File: src/rtl/next_pc_unit.sv
// Next-PC selection: sequential, branch, jump, call and return,
// with a small return-address stack and a one-cycle flush pulse.
module next_pc_unit #(
  parameter int AW    = 8,
  parameter int DEPTH = 4
) (
  input  logic          clk,
  input  logic          rst,
  input  logic [AW-1:0] pc_cur,
  input  logic [AW-1:0] pc_pls1,
  input  logic          stall,
  input  logic          br_taken,
  input  logic          jump,
  input  logic          call,
  input  logic          ret,
  input  logic [AW-1:0] target,
  input  logic          err_clr,
  output logic [AW-1:0] pc_next,
  output logic          flush,
  output logic          stk_full,
  output logic          stk_empty,
  output logic          err_ovf,
  output logic          err_unf
);

  localparam int PW = $clog2(DEPTH) + 1;
  localparam logic [PW-1:0] L_FULL  = PW'(DEPTH);
  localparam logic [PW-1:0] L_INC   = PW'(1);
  localparam logic [PW-2:0] L_ONE   = (PW-1)'(1);

  logic [AW-1:0] r_stk [DEPTH];
  logic [PW-1:0] r_ptr;
  logic          r_flush;
  logic          r_ovf;
  logic          r_unf;

  logic [PW-2:0] w_top_idx;
  logic [AW-1:0] w_top;
  logic          w_full;
  logic          w_empty;
  logic [AW-1:0] w_pc_next;
  logic          w_redir;
  logic          w_push;
  logic          w_pop;
  logic          w_ovf;
  logic          w_unf;

  assign w_full    = (r_ptr == L_FULL);
  assign w_empty   = (r_ptr == '0);
  assign w_top_idx = r_ptr[PW-2:0] - L_ONE;
  assign w_top     = r_stk[w_top_idx];

  always_comb begin
    w_pc_next = pc_pls1;
    w_redir   = 1'b0;
    w_push    = 1'b0;
    w_pop     = 1'b0;
    w_ovf     = 1'b0;
    w_unf     = 1'b0;
    priority case (1'b1)
      stall: w_pc_next = pc_cur;
      ret: begin
        if (w_empty) begin
          w_unf = 1'b1;
        end else begin
          w_pc_next = w_top;
          w_pop     = 1'b1;
          w_redir   = 1'b1;
        end
      end
      call: begin
        w_pc_next = target;
        w_redir   = 1'b1;
        w_push    = !w_full;
        w_ovf     = w_full;
      end
      jump, br_taken: begin
        w_pc_next = target;
        w_redir   = 1'b1;
      end
      default: w_pc_next = pc_pls1;
    endcase
  end

  always_ff @(posedge clk or negedge rst) begin
    if (!rst) begin
      r_ptr   <= '0;
      r_flush <= 1'b0;
      r_ovf   <= 1'b0;
      r_unf   <= 1'b0;
    end else begin
      r_flush <= w_redir;
      if (w_push)
        r_ptr <= r_ptr + L_INC;
      else if (w_pop)
        r_ptr <= r_ptr - L_INC;
      // a new error in the same cycle beats err_clr
      r_ovf <= w_ovf | (r_ovf & ~err_clr);
      r_unf <= w_unf | (r_unf & ~err_clr);
    end
  end

  // entries are not reset; the pointer alone defines what is live
  always_ff @(posedge clk) begin
    if (w_push && rst)
      r_stk[r_ptr[PW-2:0]] <= pc_pls1;
  end

  assign pc_next   = w_pc_next;
  assign flush     = r_flush;
  assign stk_full  = w_full;
  assign stk_empty = w_empty;
  assign err_ovf   = r_ovf;
  assign err_unf   = r_unf;

endmodule

File: config.mk
export PLATFORM = ihp-sg13g2
export DESIGN_NAME = next_pc_unit
export DESIGN_NICKNAME = d
export VERILOG_FILES = /design/src/rtl/next_pc_unit.sv
export SDC_FILE = /design/constraint.sdc
export NUM_CORES = 1
export LEC_CHECK = 0
export BUFFER_PORTS_ARGS = -buffer_cell sg13g2_buf_2
export CORE_UTILIZATION = 40
export CTS_BUF_LIST = sg13g2_buf_2 sg13g2_buf_4 sg13g2_buf_8
export CTS_CLUSTER_DIAMETER = 60
export DETAILED_ROUTE_END_ITERATION = 12
export MAX_ROUTING_LAYER = Metal4
export PLACE_DENSITY_LB_ADDON = 0.3
export SLEW_MARGIN = 5
export SYNTH_ARGS = -nofsm -noshare
export SYNTH_HDL_FRONTEND = slang
export SYNTH_SLANG_ARGS = --single-unit
File: constraint.sdc
create_clock -name clk -period 1.16 [get_ports clk]
set_clock_uncertainty 0.1 [all_clocks]
set_input_delay 0.232 -clock clk [delete_from_list [all_inputs] [get_ports clk]]
set_output_delay 0.232 -clock clk [all_outputs]
set_load 0.03 [all_outputs]
## Yosys cells after proc, flatten, opt, wreduce, memory -nomap -nowiden

Memories as Yosys holds them, arrays and structs flattened.
Cells that the tools add are included.

| storage, ports and cells | value |
|---|---|
| flip-flop bits (word level) | 6 |
| input bits | 32 |
| memories | 1 |
| memory bits (writable) | 32 |
| output and inout bits | 13 |
| logic and storage cells | 44 |

Memories:

| memory | depth | bits a word | rd ports | clocked after Yosys merged registers in | wr ports | RTL line | text |
|---|---|---|---|---|---|---|---|
| r_stk | 4 | 8 | 1 | 0 | 1 | 31 | `logic [AW-1:0] r_stk [DEPTH];` |

| operators by class | value |
|---|---|
| reductions and logical operators | 5 |
| equal/unequal tests | 1 |
| add/sub/neg operators | 3 |
| muxes and demuxes | 25 |
| bitwise logic cells | 5 |

Operator list:

| cell | count |
|---|---|
| $mux W8 | 5 |
| $mux W1 | 18 |
| $mux W3 | 2 |
| $add A3 B1 Y3 const B | 1 |
| $eq A3 B3 Y1 const B | 1 |
| $logic_not A3 Y1 | 1 |
| $sub A3 B1 Y3 const B | 1 |
| $and A1 B1 Y1 | 2 |
| $or A1 B1 Y1 | 2 |
| $reduce_bool A2 Y1 | 1 |
| $reduce_or A2 Y1 | 1 |
| $sub A2 B1 Y2 const B | 1 |
| $logic_and A1 B1 Y1 | 1 |
| $logic_not A1 Y1 | 1 |
| $not A1 Y1 | 1 |

## Longest topological paths before layout

Gate-level depths: netlist of run 1.

| depth | value |
|---|---|
| depth in word-level cells | 8 |
| gate-level depth with buffers | 6 |
| gate-level depth less buffers | 4 |

## Least setup slack after synthesis of run 1

Ideal clock, no wire load.

| timing path | value |
|---|---|
| kind | register -> output |
| start | register r_ptr[1] |
| end | output port pc_next[0] |
| cell stages (with the launch flop) | 7 |
| slack | -0.216 ns |
| arrival time | 1.044 ns |
| path buffers | 2 |
| required time | 0.828 ns |
| cell sequence | dfrbpq_1 > buf_4 > nor3_2 > mux2_1 > buf_8 > a22oi_1 > a22oi_1 |

| between the ends | value |
|---|---|
| elaborated cells between the ends (all ways) | 6 |
| classes of those cells | add/sub (1); mux (3); reduce/logical (1); memory (1) |

RTL lines:

| item | RTL line | text |
|---|---|---|
| from (decl) | 32 | `logic [PW-1:0] r_ptr;` |
| from (signal assigned) | 94 | `r_ptr <= r_ptr + L_INC;` |
| from (signal assigned) | 96 | `r_ptr <= r_ptr - L_INC;` |
| $logic_not A3 Y1 | 49 | `assign w_empty = (r_ptr == '0);` |
| net stk_empty | 21 | `output logic stk_empty,` |
| $mux W8 | 63 | `if (w_empty) begin` |
| $mux W8 (2 in a row) | 60 | `priority case (1'b1)` |
| to (decl) | 18 | `output logic [AW-1:0] pc_next,` |

The timed path passes the listed nets, and every way through them passes these cells.

## Final worst setup path of run 1

| timing path | value |
|---|---|
| start | register r_ptr[1] |
| end | output port pc_next[6] |

| between the ends | value |
|---|---|
| word-level cells in the longest chain between the ends | 5 |
| elaborated cells between the ends (all ways) | 6 |
| classes of those cells | add/sub (1); mux (3); reduce/logical (1); memory (1) |

Ends and longest elaborated chain:

| item | RTL line | text |
|---|---|---|
| $sub A2 B1 Y2 | 50 | `assign w_top_idx = r_ptr[PW-2:0] - L_ONE;` |
| $mem_v2 Z4 W8 | -- |  |
| $mux W8 * | 63 |  |
| $mux W8 * (2 in a row) | 60 |  |

Every way passes the cells marked *; elsewhere a longest branch is shown, timed or not.

==> summary.txt, run 1 <==
OUTCOME
-------------------------------------------------------------------------------
Status                                                             complete, but fails checks
Violated checks                                                    negative setup slack

SYNTH
-------------------------------------------------------------------------------
Distinct cells, synth                                                        26
Library cell with the largest summed area after synthesis              dfrbpq_1
Most used flip-flop cell after synthesis                               dfrbpq_1
YS warnings                                                                   1
Post-Syn Instances                                                          185
Post-synthesis area per instance                                       20.1 um2
Fraction of the yosys area taken by sequential cells                      50.1%
Post-Synthesis Cell Area                                            0.00372 mm2
Total of flip-flops plus latches after synthesis                             38
Most common cell in the synthesized netlist                              mux2_1
Synth area leaders                                                 dfrbpq_1 (50%), mux2_1 (22%), a22oi_1 (4.4%)
Top-area cell type share of the netlist area                              50.1%
Most instantiated cells after synthesis                            mux2_1 (46), dfrbpq_1 (38), a22oi_1 (15), inv_1 (15), nand2b_1 (11)

STA
-------------------------------------------------------------------------------
Final setup margin                                                    -0.361 ns
# setup viols final                                                          10
Pins over their fanout limit                                                  0
Ratio of final minimum period to clock period                              131%
Worst hold slack                                                       0.115 ns
Number of endpoints with negative hold slack in the final report              0
Worst slew slack as a fraction of its limit                               89.5%
Pin slew with the least headroom to its limit                          0.262 ns
Total Neg Setup Slack                                                  -2.68 ns
Achievable frequency                                                    658 MHz
Pins over their slew limit                                                    0
Setup repair after global routing missed its margin                         yes
Clock period minus final worst setup slack                              1.52 ns

GLOBAL ROUTING
-------------------------------------------------------------------------------
Number of global-route vias before repair                                 1,850
Initial antenna violation count                                               0
Global route total overflow                                                   0
Largest net degree at the start of global routing                             9
Total Routing Usage GR                                                    8.59%
Wire length of the first global-routing pass                          11,700 um

WORST SETUP PATH
-------------------------------------------------------------------------------
Reg2Reg Launch Point                                                   r_ptr[1]
Data arrival time of the critical path                                  1.19 ns
Worst reg2reg path depth                                                      8
Setup slack on the worst flop-to-flop path                             -0.01 ns
FF-to-FF End                                                        r_stk[1][1]
Crit start category                                                        flop
Startpoint-to-endpoint class of the critical path                  flop to output pin
WP data required                                                        0.83 ns
Endpoint type of the worst setup path                                output pin
Critical path fanouts, max                                                    6

POWER
-------------------------------------------------------------------------------
Ratio of total power to cell area                                    975 mW/mm2
Switching power summed over all nets                                  0.00110 W
Int Power                                                             0.00386 W
Clock power share                                                         11.7%
Gate power share                                                          34.5%
Worst IR Drop VDD                                                       8.26 mV
Net switching fraction of the power                                       22.2%
Leakage component of the power                                           285 nW
Share of power burned in registers                                        53.8%

ROUTING
-------------------------------------------------------------------------------
Violation count after the first detailed-routing iteration                   82
Detail Route Metal4 WL                                                   203 um
Mean number of vias per cell                                               5.44
Routed length per placed instance                                       24.1 um
Detailed-routing wirelength on Metal2                                   3920 um
DRC violation count after routing                                             0
Metal3 Routed Length                                                    3320 um
Routed wire length                                                      7440 um
Via count                                                                 1,675
Highest Signal Layer                                                     Metal4
Post-DRT Antenna Nets                                                         0
Pre-antenna DRT Iters                                                         5

CLOCK NETWORK
-------------------------------------------------------------------------------
CTS HTree Levels                                                              3
Hold buffers post-CTS                                                         0
Clock buffers created by TritonCTS                                            9
Max clock buf depth                                                           2
Clock tree root buffer cell                                               buf_4
Clock Latency Late Sink                                                 0.22 ns
Number of clock sinks seen by CTS                                            38
Clock tree from TritonCTS                                                  done
CTS clock-pin slew for the worst setup and hold paths                   0.04 ns

MIN PATH
-------------------------------------------------------------------------------
Worst min-delay path category                                      primary input to flop
Startpoint of the tightest hold check path                              err_clr
Worst hold path endpoint                                                err_unf
Instance count along the most critical hold path                              3

PLACE
-------------------------------------------------------------------------------
Port buffer count                                                            44
GPL Wtd Cong                                                              0.605
Final HPWL DP                                                           5590 um

LAYOUT
-------------------------------------------------------------------------------
Antenna cell count                                                            0
Area overhead of the layout relative to synthesis                         37.1%
Storage cell area                                                   0.00187 mm2
Number of nets in the layout                                                340
Count of fill cells added during filler insertion                           491
Area of the multi-input gates                                       0.00162 mm2
Proportion of layout cells with a drive suffix above 1                    31.2%

FLOORPLAN
-------------------------------------------------------------------------------
Die width                                                                131 um
Die area                                                             0.0173 mm2
Number of top-level pins                                                     45
Core Footprint                                                      0.00907 mm2
Chip height                                                              131 um
Number of rows in the core area                                              25
Count of inserted tapcells                                                    0
Starting utilization of the core area                                     41.0%

FLOW RUN
-------------------------------------------------------------------------------
Max-cap viol count                                                            0

## placed cells by master, fill, tap and decap left out
cell type / instances
nor2_2: 2
nand2b_1: 11
and2_1: 3
nand3_1: 2
a21o_2: 2
mux2_2: 1
dfrbpq_2: 2
a22oi_1: 15
nand2_2: 1
mux2_1: 45
buf_8: 17
nand2_1: 2
buf_2: 50
xnor2_1: 1
nor3_1: 2
nor2_1: 7
a221oi_1: 9
buf_16: 2
dfrbpq_1: 36
o21ai_1: 9
nor2b_1: 1
nand2b_2: 1
nor4_2: 1
tiehi: 32
buf_4: 13
and3_2: 1
buf_1: 20
nor3_2: 3
inv_1: 17
## layout make-up
| class | count | area share [%] |
|---|---|---|
| clock inverters | 2 | 0.214 |
| multi-input cells | 119 | 31.9 |
| inverters | 15 | 1.60 |
| flip-flops and latches | 38 | 36.6 |
| clock buffers | 9 | 2.57 |
| repair buffers | 93 | 22.6 |
| tie cells | 32 | 4.56 |
## repair_timing
action,CTS,global route
pin swaps,16,11
gates resized for setup,16,19
hold endpoints to repair,0,0
setup buffers,7,5
endpoints found under the setup margin,19,28
## logic make-up after synthesis
family / after synthesis / synth area share [%]
buf+inv: 27 / 6.54
mux: 46 / 22.5
other cells: 1 / 0.195
xor+xnor: 1 / 0.391
flops: 38 / 50.1
compound gates: 35 / 10.8
simple gates: 37 / 9.52
## worst max path at each step
stage,startpoint,endpoint,depth (start not counted)
floorplan,r_ptr[1],pc_next[0],6
global placement,call,pc_next[6],7
detailed placement,call,pc_next[5],7
CTS,r_ptr[1],pc_next[5],6
global route,r_ptr[1],pc_next[6],7
finish,r_ptr[1],pc_next[6],7
## worst max-delay path, stage by stage, from the launching register on
cell      delay [ns]
dfrbpq_2        0.19
buf_8           0.09
buf_1           0.09
buf_8           0.08
mux2_1          0.15
a221oi_1        0.15
a22oi_1         0.09
buf_2           0.13
## state kept, by name, summed over array words and instances (netlist names)
| signal | cells |
|---|---|
| r_stk | 32 |
| r_ptr | 3 |
| err_ovf | 1 |
| err_unf | 1 |
| flush | 1 |
## power groups by stage
stage / combinational [W] / sequential [W] / clock (W)
global placement: 0.00139 / 0.00267 / 0
floorplan: 0.000955 / 0.00264 / 0
detailed placement: 0.00141 / 0.00269 / 0
CTS: 0.00152 / 0.00267 / 0.000604
finish: 0.00171 / 0.00267 / 0.000582
global route: 0.00185 / 0.00271 / 0.000647
## routing by layer
metal   vias to the layer above  GRT usage, %
Metal1                      908             -
Metal2                      739          15.1
Metal4                        0             0
Metal5                        -             -
Metal3                       28          10.1
## through the flow
stage	setup slack [ns]	power [W]	cells	area (um2)	utilization, %
after floorplan	-0.216	0.00359	216	3940	-
after global placement	-0.222	0.00407	291	4670	51.5
after detailed placement	-0.256	0.00410	291	4670	51.5
after CTS	-0.334	0.00480	304	4920	54.2
after global routing	-0.440	0.00521	308	5090	56.1
final	-0.361	0.00496	308	5090	56.1
Power figures use the tool's default switching activity.
==> inputs of run 2 (changes only) <==
--- a/config.mk
+++ b/config.mk
@@ -6,12 +6,15 @@
 export NUM_CORES = 1
 export LEC_CHECK = 0
 export BUFFER_PORTS_ARGS = -buffer_cell sg13g2_buf_2
+export CORE_ASPECT_RATIO = 2
 export CORE_UTILIZATION = 40
 export CTS_BUF_LIST = sg13g2_buf_2 sg13g2_buf_4 sg13g2_buf_8
 export CTS_CLUSTER_DIAMETER = 60
 export DETAILED_ROUTE_END_ITERATION = 12
+export HOLD_SLACK_MARGIN = 0.03
 export MAX_ROUTING_LAYER = Metal4
 export PLACE_DENSITY_LB_ADDON = 0.3
+export REMOVE_ABC_BUFFERS = 1
 export SLEW_MARGIN = 5
 export SYNTH_ARGS = -nofsm -noshare
 export SYNTH_HDL_FRONTEND = slang
==> summary.txt, run 2 (synthesized netlist as in run 1, its figures left out) <==
OUTCOME
-----------------------------------------------------------------------------------
Status                                                                 complete, but fails checks
Violated checks                                                        negative setup slack

ROUTING
-----------------------------------------------------------------------------------
Routed wire length                                                          7480 um
DRC violation count after routing                                                 0
Post-DRT Antenna Nets                                                             0
Via count                                                                     1,592
Pre-antenna DRT Iters                                                             4
Routed length per placed instance                                           25.4 um
Violation count after the first detailed-routing iteration                      124
Mean number of vias per cell                                                   5.41

GLOBAL ROUTING
-----------------------------------------------------------------------------------
Initial antenna violation count                                                   0
Wire length of the first global-routing pass                              11,500 um
Number of global-route vias before repair                                     1,723
Total Routing Usage GR                                                        8.72%
Global route total overflow                                                       0
Largest net degree at the start of global routing                                 9

FLOW RUN
-----------------------------------------------------------------------------------
Max-cap viol count                                                                0

MIN PATH
-----------------------------------------------------------------------------------
Worst min-delay path category                                          primary input to flop
Instance count along the most critical hold path                                  3

PLACE
-----------------------------------------------------------------------------------
Cell area after placement                                               0.00459 mm2
Placed insts                                                                    280
Final HPWL DP                                                               5710 um
Port buffer count                                                                44
GPL Wtd Cong                                                                  0.598

CLOCK NETWORK
-----------------------------------------------------------------------------------
CTS HTree Levels                                                                  3
Clock Latency Late Sink                                                     0.22 ns
Clock tree from TritonCTS                                                      done
Number of clock sinks seen by CTS                                                38
Max clock buf depth                                                               2
Clock tree root buffer cell                                                   buf_4
CTS clock-pin slew for the worst setup and hold paths                       0.04 ns
Hold buffers post-CTS                                                             0
Clock buffers created by TritonCTS                                                9

WORST SETUP PATH
-----------------------------------------------------------------------------------
Worst reg2reg path depth                                                          8
WP data required                                                            0.83 ns
Cell with the largest stage delay on the worst path                        dfrbpq_2
Data arrival time of the critical path                                      1.14 ns
Endpoint type of the worst setup path                                    output pin
Worst path max stage delay                                                  0.24 ns
Crit start category                                                            flop
Startpoint-to-endpoint class of the critical path                      flop to output pin
Cells along the critical path                                          buf_8, buf_8, nand2b_1, o21ai_1, a221oi_1, a21o_1, buf_8
WP depth                                                                          7
Combined buffer and inverter count along the critical path                        3
Most repeated library cell on the critical path                               buf_8
Crit path max-delay family                                             compound AO/OA/AOI/OAI gates
Critical path fanouts, max                                                        6
Setup slack on the worst flop-to-flop path                                  0.01 ns

POWER
-----------------------------------------------------------------------------------
Switching power summed over all nets                                      0.00107 W
Post-layout total power                                                   0.00476 W
Leakage component of the power                                               285 nW
Int Power                                                                 0.00369 W
Worst IR Drop VDD                                                           14.4 mV
Net switching fraction of the power                                           22.5%
Gate power share                                                              31.2%
Share of power burned in registers                                            56.4%
Ratio of total power to cell area                                        981 mW/mm2
Clock power share                                                             12.4%

LAYOUT
-----------------------------------------------------------------------------------
Area overhead of the layout relative to synthesis                             30.6%
Antenna cell count                                                                0
Most common cell after layout, fill and taps aside                            buf_2
Top library cells by usage in the layout, fill and taps aside          buf_2 (47), mux2_1 (46), dfrbpq_1 (36)
Number of nets in the layout                                                    326
Count of placed standard cells in the final layout, fillers left out            294
Final instance area                                                     0.00485 mm2
Proportion of layout cells with a drive suffix above 1                        28.2%
Count of fill cells added during filler insertion                               514
Largest register FFs                                                             32

STA
-----------------------------------------------------------------------------------
Achievable frequency                                                        680 MHz
Pins over their slew limit                                                        0
Final setup margin                                                        -0.310 ns
Ratio of final minimum period to clock period                                  127%
Number of endpoints with negative hold slack in the final report                  0
Pin slew with the least headroom to its limit                              0.167 ns
Setup repair after global routing missed its margin                             yes
Pins over their fanout limit                                                      0
# setup viols final                                                               9
Worst slew slack as a fraction of its limit                                   93.3%
Clock period minus final worst setup slack                                  1.47 ns

FLOORPLAN
-----------------------------------------------------------------------------------
Die width                                                                    103 um
Count of inserted tapcells                                                        0
Die area                                                                 0.0177 mm2
Number of top-level pins                                                         45
Number of rows in the core area                                                  35
Chip height                                                                  171 um
Core Footprint                                                          0.00895 mm2
Starting utilization of the core area                                         41.5%

==> run 2: power by group through the flow <==
stage | registers, W | clock network [W] | logic (W)
after global routing | 0.00273 | 0.000649 | 0.00160
after global placement | 0.00269 | 0 | 0.00132
after CTS | 0.00269 | 0.000597 | 0.00141
final | 0.00269 | 0.000589 | 0.00148
after floorplan | 0.00272 | 0 | 0.000797
after detailed placement | 0.00271 | 0 | 0.00133
==> run 2: final cells by class <==
type / count / area, um2 / area share (%)
sequential: 38 / 1870 / 38.4
multi-input combinational: 119 / 1610 / 33.3
timing repair buffer: 79 / 916 / 18.9
tie: 32 / 232 / 4.79
clock buffer: 9 / 131 / 2.69
inverter: 15 / 81.6 / 1.68
clock inverter: 2 / 10.9 / 0.224
==> run 2: metal layers <==
metal	routed length, um	part of all wire, %	up-vias	GRT usage (%)
Metal1	-	-	883	-
Metal2	4640	62	689	18.1
Metal3	2800	37	20	8.27
Metal4	41	0.55	0	0
Metal5	0	0	-	-
==> run 2: worst register-to-register path: stages (launching register included) <==
cell	delay (ns)
dfrbpq_2	0.24
buf_8	0.11
buf_2	0.08
buf_8	0.08
nand2b_1	0.10
buf_2	0.11
o21ai_1	0.11
nand2b_1	0.08
nand2_1	0.03
==> run 2: through the flow <==
step / setup slack, ns / hold slack (ns) / setup TNS (ns) / utilization [%]
floorplan: -0.535 / 0.188 / -10.22 / -
global placement: -0.172 / 0.177 / -3.21 / 51.2
detailed placement: -0.194 / 0.185 / -3.88 / 51.2
CTS: -0.328 / 0.0931 / -2.64 / 53.6
global route: -0.410 / 0.0921 / -3.47 / 54.2
finish: -0.310 / 0.0979 / -2.59 / 54.2
==> run 2: path summary, 6_finish.rpt <==
| path | endpoint | from |
|---|---|---|
| setup / recovery | pc_next[4] | r_ptr[1] |
| hold / removal | err_unf | err_clr |
| setup reg to reg | r_ptr[1] | r_ptr[1] |
| hold reg to reg | err_unf | err_unf |
| max in group asynchronous | r_ptr[1] | rst |
| min in group asynchronous | err_unf | rst |
==> run 2: repair_timing <==
action	CTS	global route
endpoints found under the setup margin	10	11
gates cloned	0	0
pin swaps	13	10
setup buffers	1	4
gates resized for setup	11	8
==> inputs of run 3 (changes only) <==
--- a/config.mk
+++ b/config.mk
@@ -5,9 +5,10 @@
 export SDC_FILE = /design/constraint.sdc
 export NUM_CORES = 1
 export LEC_CHECK = 0
+export ABC_AREA = 1
 export BUFFER_PORTS_ARGS = -buffer_cell sg13g2_buf_2
 export CORE_ASPECT_RATIO = 2
-export CORE_UTILIZATION = 40
+export CORE_UTILIZATION = 37
 export CTS_BUF_LIST = sg13g2_buf_2 sg13g2_buf_4 sg13g2_buf_8
 export CTS_CLUSTER_DIAMETER = 60
 export DETAILED_ROUTE_END_ITERATION = 12
@@ -15,6 +16,7 @@
 export MAX_ROUTING_LAYER = Metal4
 export PLACE_DENSITY_LB_ADDON = 0.3
 export REMOVE_ABC_BUFFERS = 1
+export SKIP_CTS_REPAIR_TIMING = 1
 export SLEW_MARGIN = 5
 export SYNTH_ARGS = -nofsm -noshare
 export SYNTH_HDL_FRONTEND = slang
==> summary.txt, run 3 <==
OUTCOME
-----------------------------------------------------------------------------------
Status                                                                 complete, but fails checks
Violated checks                                                        negative setup slack

CLOCK NETWORK
-----------------------------------------------------------------------------------
Clock tree root buffer cell                                                   buf_8
Clock Latency Late Sink                                                     0.17 ns
CTS HTree Levels                                                                  3
Clock tree from TritonCTS                                                      done
Max clock buf depth                                                               2
Number of clock sinks seen by CTS                                                38
Clock buffers created by TritonCTS                                                9
CTS clock-pin slew for the worst setup and hold paths                       0.03 ns

ROUTING
-----------------------------------------------------------------------------------
DRC violation count after routing                                                 0
Violation count after the first detailed-routing iteration                      111
Detailed-routing wirelength on Metal2                                       5360 um
Post-DRT Antenna Nets                                                             0
Pre-antenna DRT Iters                                                             6
Detail Route Metal4 WL                                                       257 um
Routed wire length                                                          8840 um
Metal3 Routed Length                                                        3230 um
Routed length per placed instance                                           21.0 um
Mean number of vias per cell                                                   5.16
Highest Signal Layer                                                         Metal4
Via count                                                                     2,179

FLOORPLAN
-----------------------------------------------------------------------------------
Die width                                                                    108 um
Number of top-level pins                                                         45
Count of inserted tapcells                                                        0
Die area                                                                 0.0196 mm2
Number of rows in the core area                                                  38
Starting utilization of the core area                                         37.9%
Chip height                                                                  181 um
Core Footprint                                                           0.0104 mm2

SYNTH
-----------------------------------------------------------------------------------
Synth area leaders                                                     dfrbpq_1 (47%), nand2_1 (16%), o21ai_1 (8.7%)
Most common cell in the synthesized netlist                                 nand2_1
Complex-gate fraction of the synthesized area                                 11.6%
Post-synthesis area per instance                                           13.8 um2
Post-synthesis mux area share                                                    0%
Post-Syn Instances                                                              286
YS warnings                                                                       1
Post-Synthesis Cell Area                                                0.00395 mm2
Most instantiated cells after synthesis                                nand2_1 (88), dfrbpq_1 (38), o21ai_1 (38), inv_1 (25), nand3_1 (25)
Top-area cell type share of the netlist area                                  47.2%
Largest family of logic cells by synthesized area                      simple AND/OR/NAND/NOR gates
Library cell with the largest summed area after synthesis                  dfrbpq_1
Most used flip-flop cell after synthesis                                   dfrbpq_1
Share of synthesized cell area in and, or, nand and nor gates                 31.6%
Fraction of the yosys area taken by sequential cells                          47.2%
Distinct cells, synth                                                            21
Xor and xnor area share after synthesis                                      0.368%
Total of flip-flops plus latches after synthesis                                 38

STA
-----------------------------------------------------------------------------------
Final setup margin                                                        -0.245 ns
Worst slew slack as a fraction of its limit                                   93.0%
Achievable frequency                                                        712 MHz
Pins over their slew limit                                                        0
Pins over their fanout limit                                                      0
Number of endpoints with negative hold slack in the final report                  0
Clock period minus final worst setup slack                                  1.41 ns
Setup repair after global routing missed its margin                             yes
# setup viols final                                                              45
Ratio of final minimum period to clock period                                  121%
Pin slew with the least headroom to its limit                              0.176 ns

WORST SETUP PATH
-----------------------------------------------------------------------------------
Worst path max stage delay                                                  0.21 ns
Cell with the largest stage delay on the worst path                        dfrbpq_2
Startpoint-to-endpoint class of the critical path                      flop to flop
Crit start category                                                            flop
Endpoint type of the worst setup path                                          flop
Cells along the critical path                                          nor2_2, buf_2, buf_8, buf_2, buf_8, nand2_2, nand2_2, inv_4, nand3_1, buf_2, buf_8, o21ai_1
Combined buffer and inverter count along the critical path                        7
Critical path fanouts, max                                                        8
WP data required                                                            1.10 ns
Data arrival time of the critical path                                      1.34 ns
Crit path max-delay family                                             buffers and inverters

MIN PATH
-----------------------------------------------------------------------------------
Worst min-delay path category                                          primary input to flop

LAYOUT
-----------------------------------------------------------------------------------
Most common cell after layout, fill and taps aside                          nand2_1
Top library cells by usage in the layout, fill and taps aside          nand2_1 (73), buf_2 (56), o21ai_1 (38)
Area of the multi-input gates                                           0.00186 mm2
Count of fill cells added during filler insertion                               624
Largest register FFs                                                             32
Antenna cell count                                                                0
Storage cell area                                                       0.00187 mm2
Number of nets in the layout                                                    454
Count of placed standard cells in the final layout, fillers left out            422
Post-layout utilization of the core                                           52.9%
Area overhead of the layout relative to synthesis                             39.4%
Proportion of layout cells with a drive suffix above 1                        31.3%

GLOBAL ROUTING
-----------------------------------------------------------------------------------
Largest net degree at the start of global routing                                 9
Global route total overflow                                                       0
Wire length of the first global-routing pass                              13,800 um
Number of global-route vias before repair                                     2,224
Initial antenna violation count                                                   0
Total Routing Usage GR                                                        9.11%

PLACE
-----------------------------------------------------------------------------------
Final HPWL DP                                                               7020 um
GPL Wtd Cong                                                                  0.639
Port buffer count                                                                44
Placed insts                                                                    399

POWER
-----------------------------------------------------------------------------------
Worst IR Drop VDD                                                           7.33 mV
Leakage component of the power                                               340 nW
Ratio of total power to cell area                                       1000 mW/mm2

FLOW RUN
-----------------------------------------------------------------------------------
Max-cap viol count                                                                0

## run 3: area by class of cell
class                      count  share of cell area (%)
clock buffer                   9                    3.86
clock inverter                 2                   0.198
inverter                      26                    2.93
multi-input combinational    209                    33.8
sequential                    38                    33.9
tie                           32                    4.22
timing repair buffer         106                    21.2
## run 3: stage by stage
| step | cell area [um2] | total power (W) | TNS, ns | hold slack [ns] | setup WS [ns] |
|---|---|---|---|---|---|
| after floorplan | 3960 | 0.00345 | -8.44 | 0.168 | -0.292 |
| after global placement | 4850 | 0.00411 | -5.49 | 0.177 | -0.200 |
| after detailed placement | 4850 | 0.00415 | -5.90 | 0.183 | -0.210 |
| after CTS | 5070 | 0.00509 | -7.09 | 0.124 | -0.305 |
| after global routing | 5500 | 0.00581 | -11.94 | 0.121 | -0.342 |
| final | 5500 | 0.00552 | -8.15 | 0.129 | -0.245 |
## run 3: kinds of logic after synthesis
| kind of cell | count (synthesis) |
|---|---|
| AOI/OAI and AO/OA | 50 |
| xor gates and xnor gates | 1 |
| and+or+nand+nor | 158 |
| DFF | 38 |
| buffers and inverters | 38 |
| other | 1 |
## run 3: per-layer routing
layer	up-vias	track usage, %
Metal4	0	0.490
Metal3	44	8.31
Metal5	-	-
Metal1	1191	-
Metal2	944	18.8
## run 3: power breakdown
group | switching [W] | total [W] | internal, W
logic | 0.000975 | 0.00193 | 0.000952
registers | 0.000182 | 0.00267 | 0.00249
clock network | 0.000351 | 0.000925 | 0.000573
total | 0.00151 | 0.00552 | 0.00401
## run 3: final timing paths
check                       startpoint          end  slack, ns  cells after the start
max                           r_ptr[0]  r_stk[2][1]      -0.25                     12
min                            err_clr      err_unf       0.13                      2
max reg2reg                   r_ptr[0]  r_stk[2][1]      -0.25                     12
min reg2reg                r_stk[0][5]  r_stk[0][5]       0.19                      2
max in group asynchronous          rst        flush       0.56                      2
min in group asynchronous          rst     r_ptr[0]       0.37                      2
## run 3: worst register-to-register path, delay by kind of cell (launching register included)
kind                   cells  stage delay, ns
and+or+nand+nor            4            0.27
buffers and inverters      7            0.60
DFF                        1            0.21
AOI/OAI and AO/OA          1            0.10
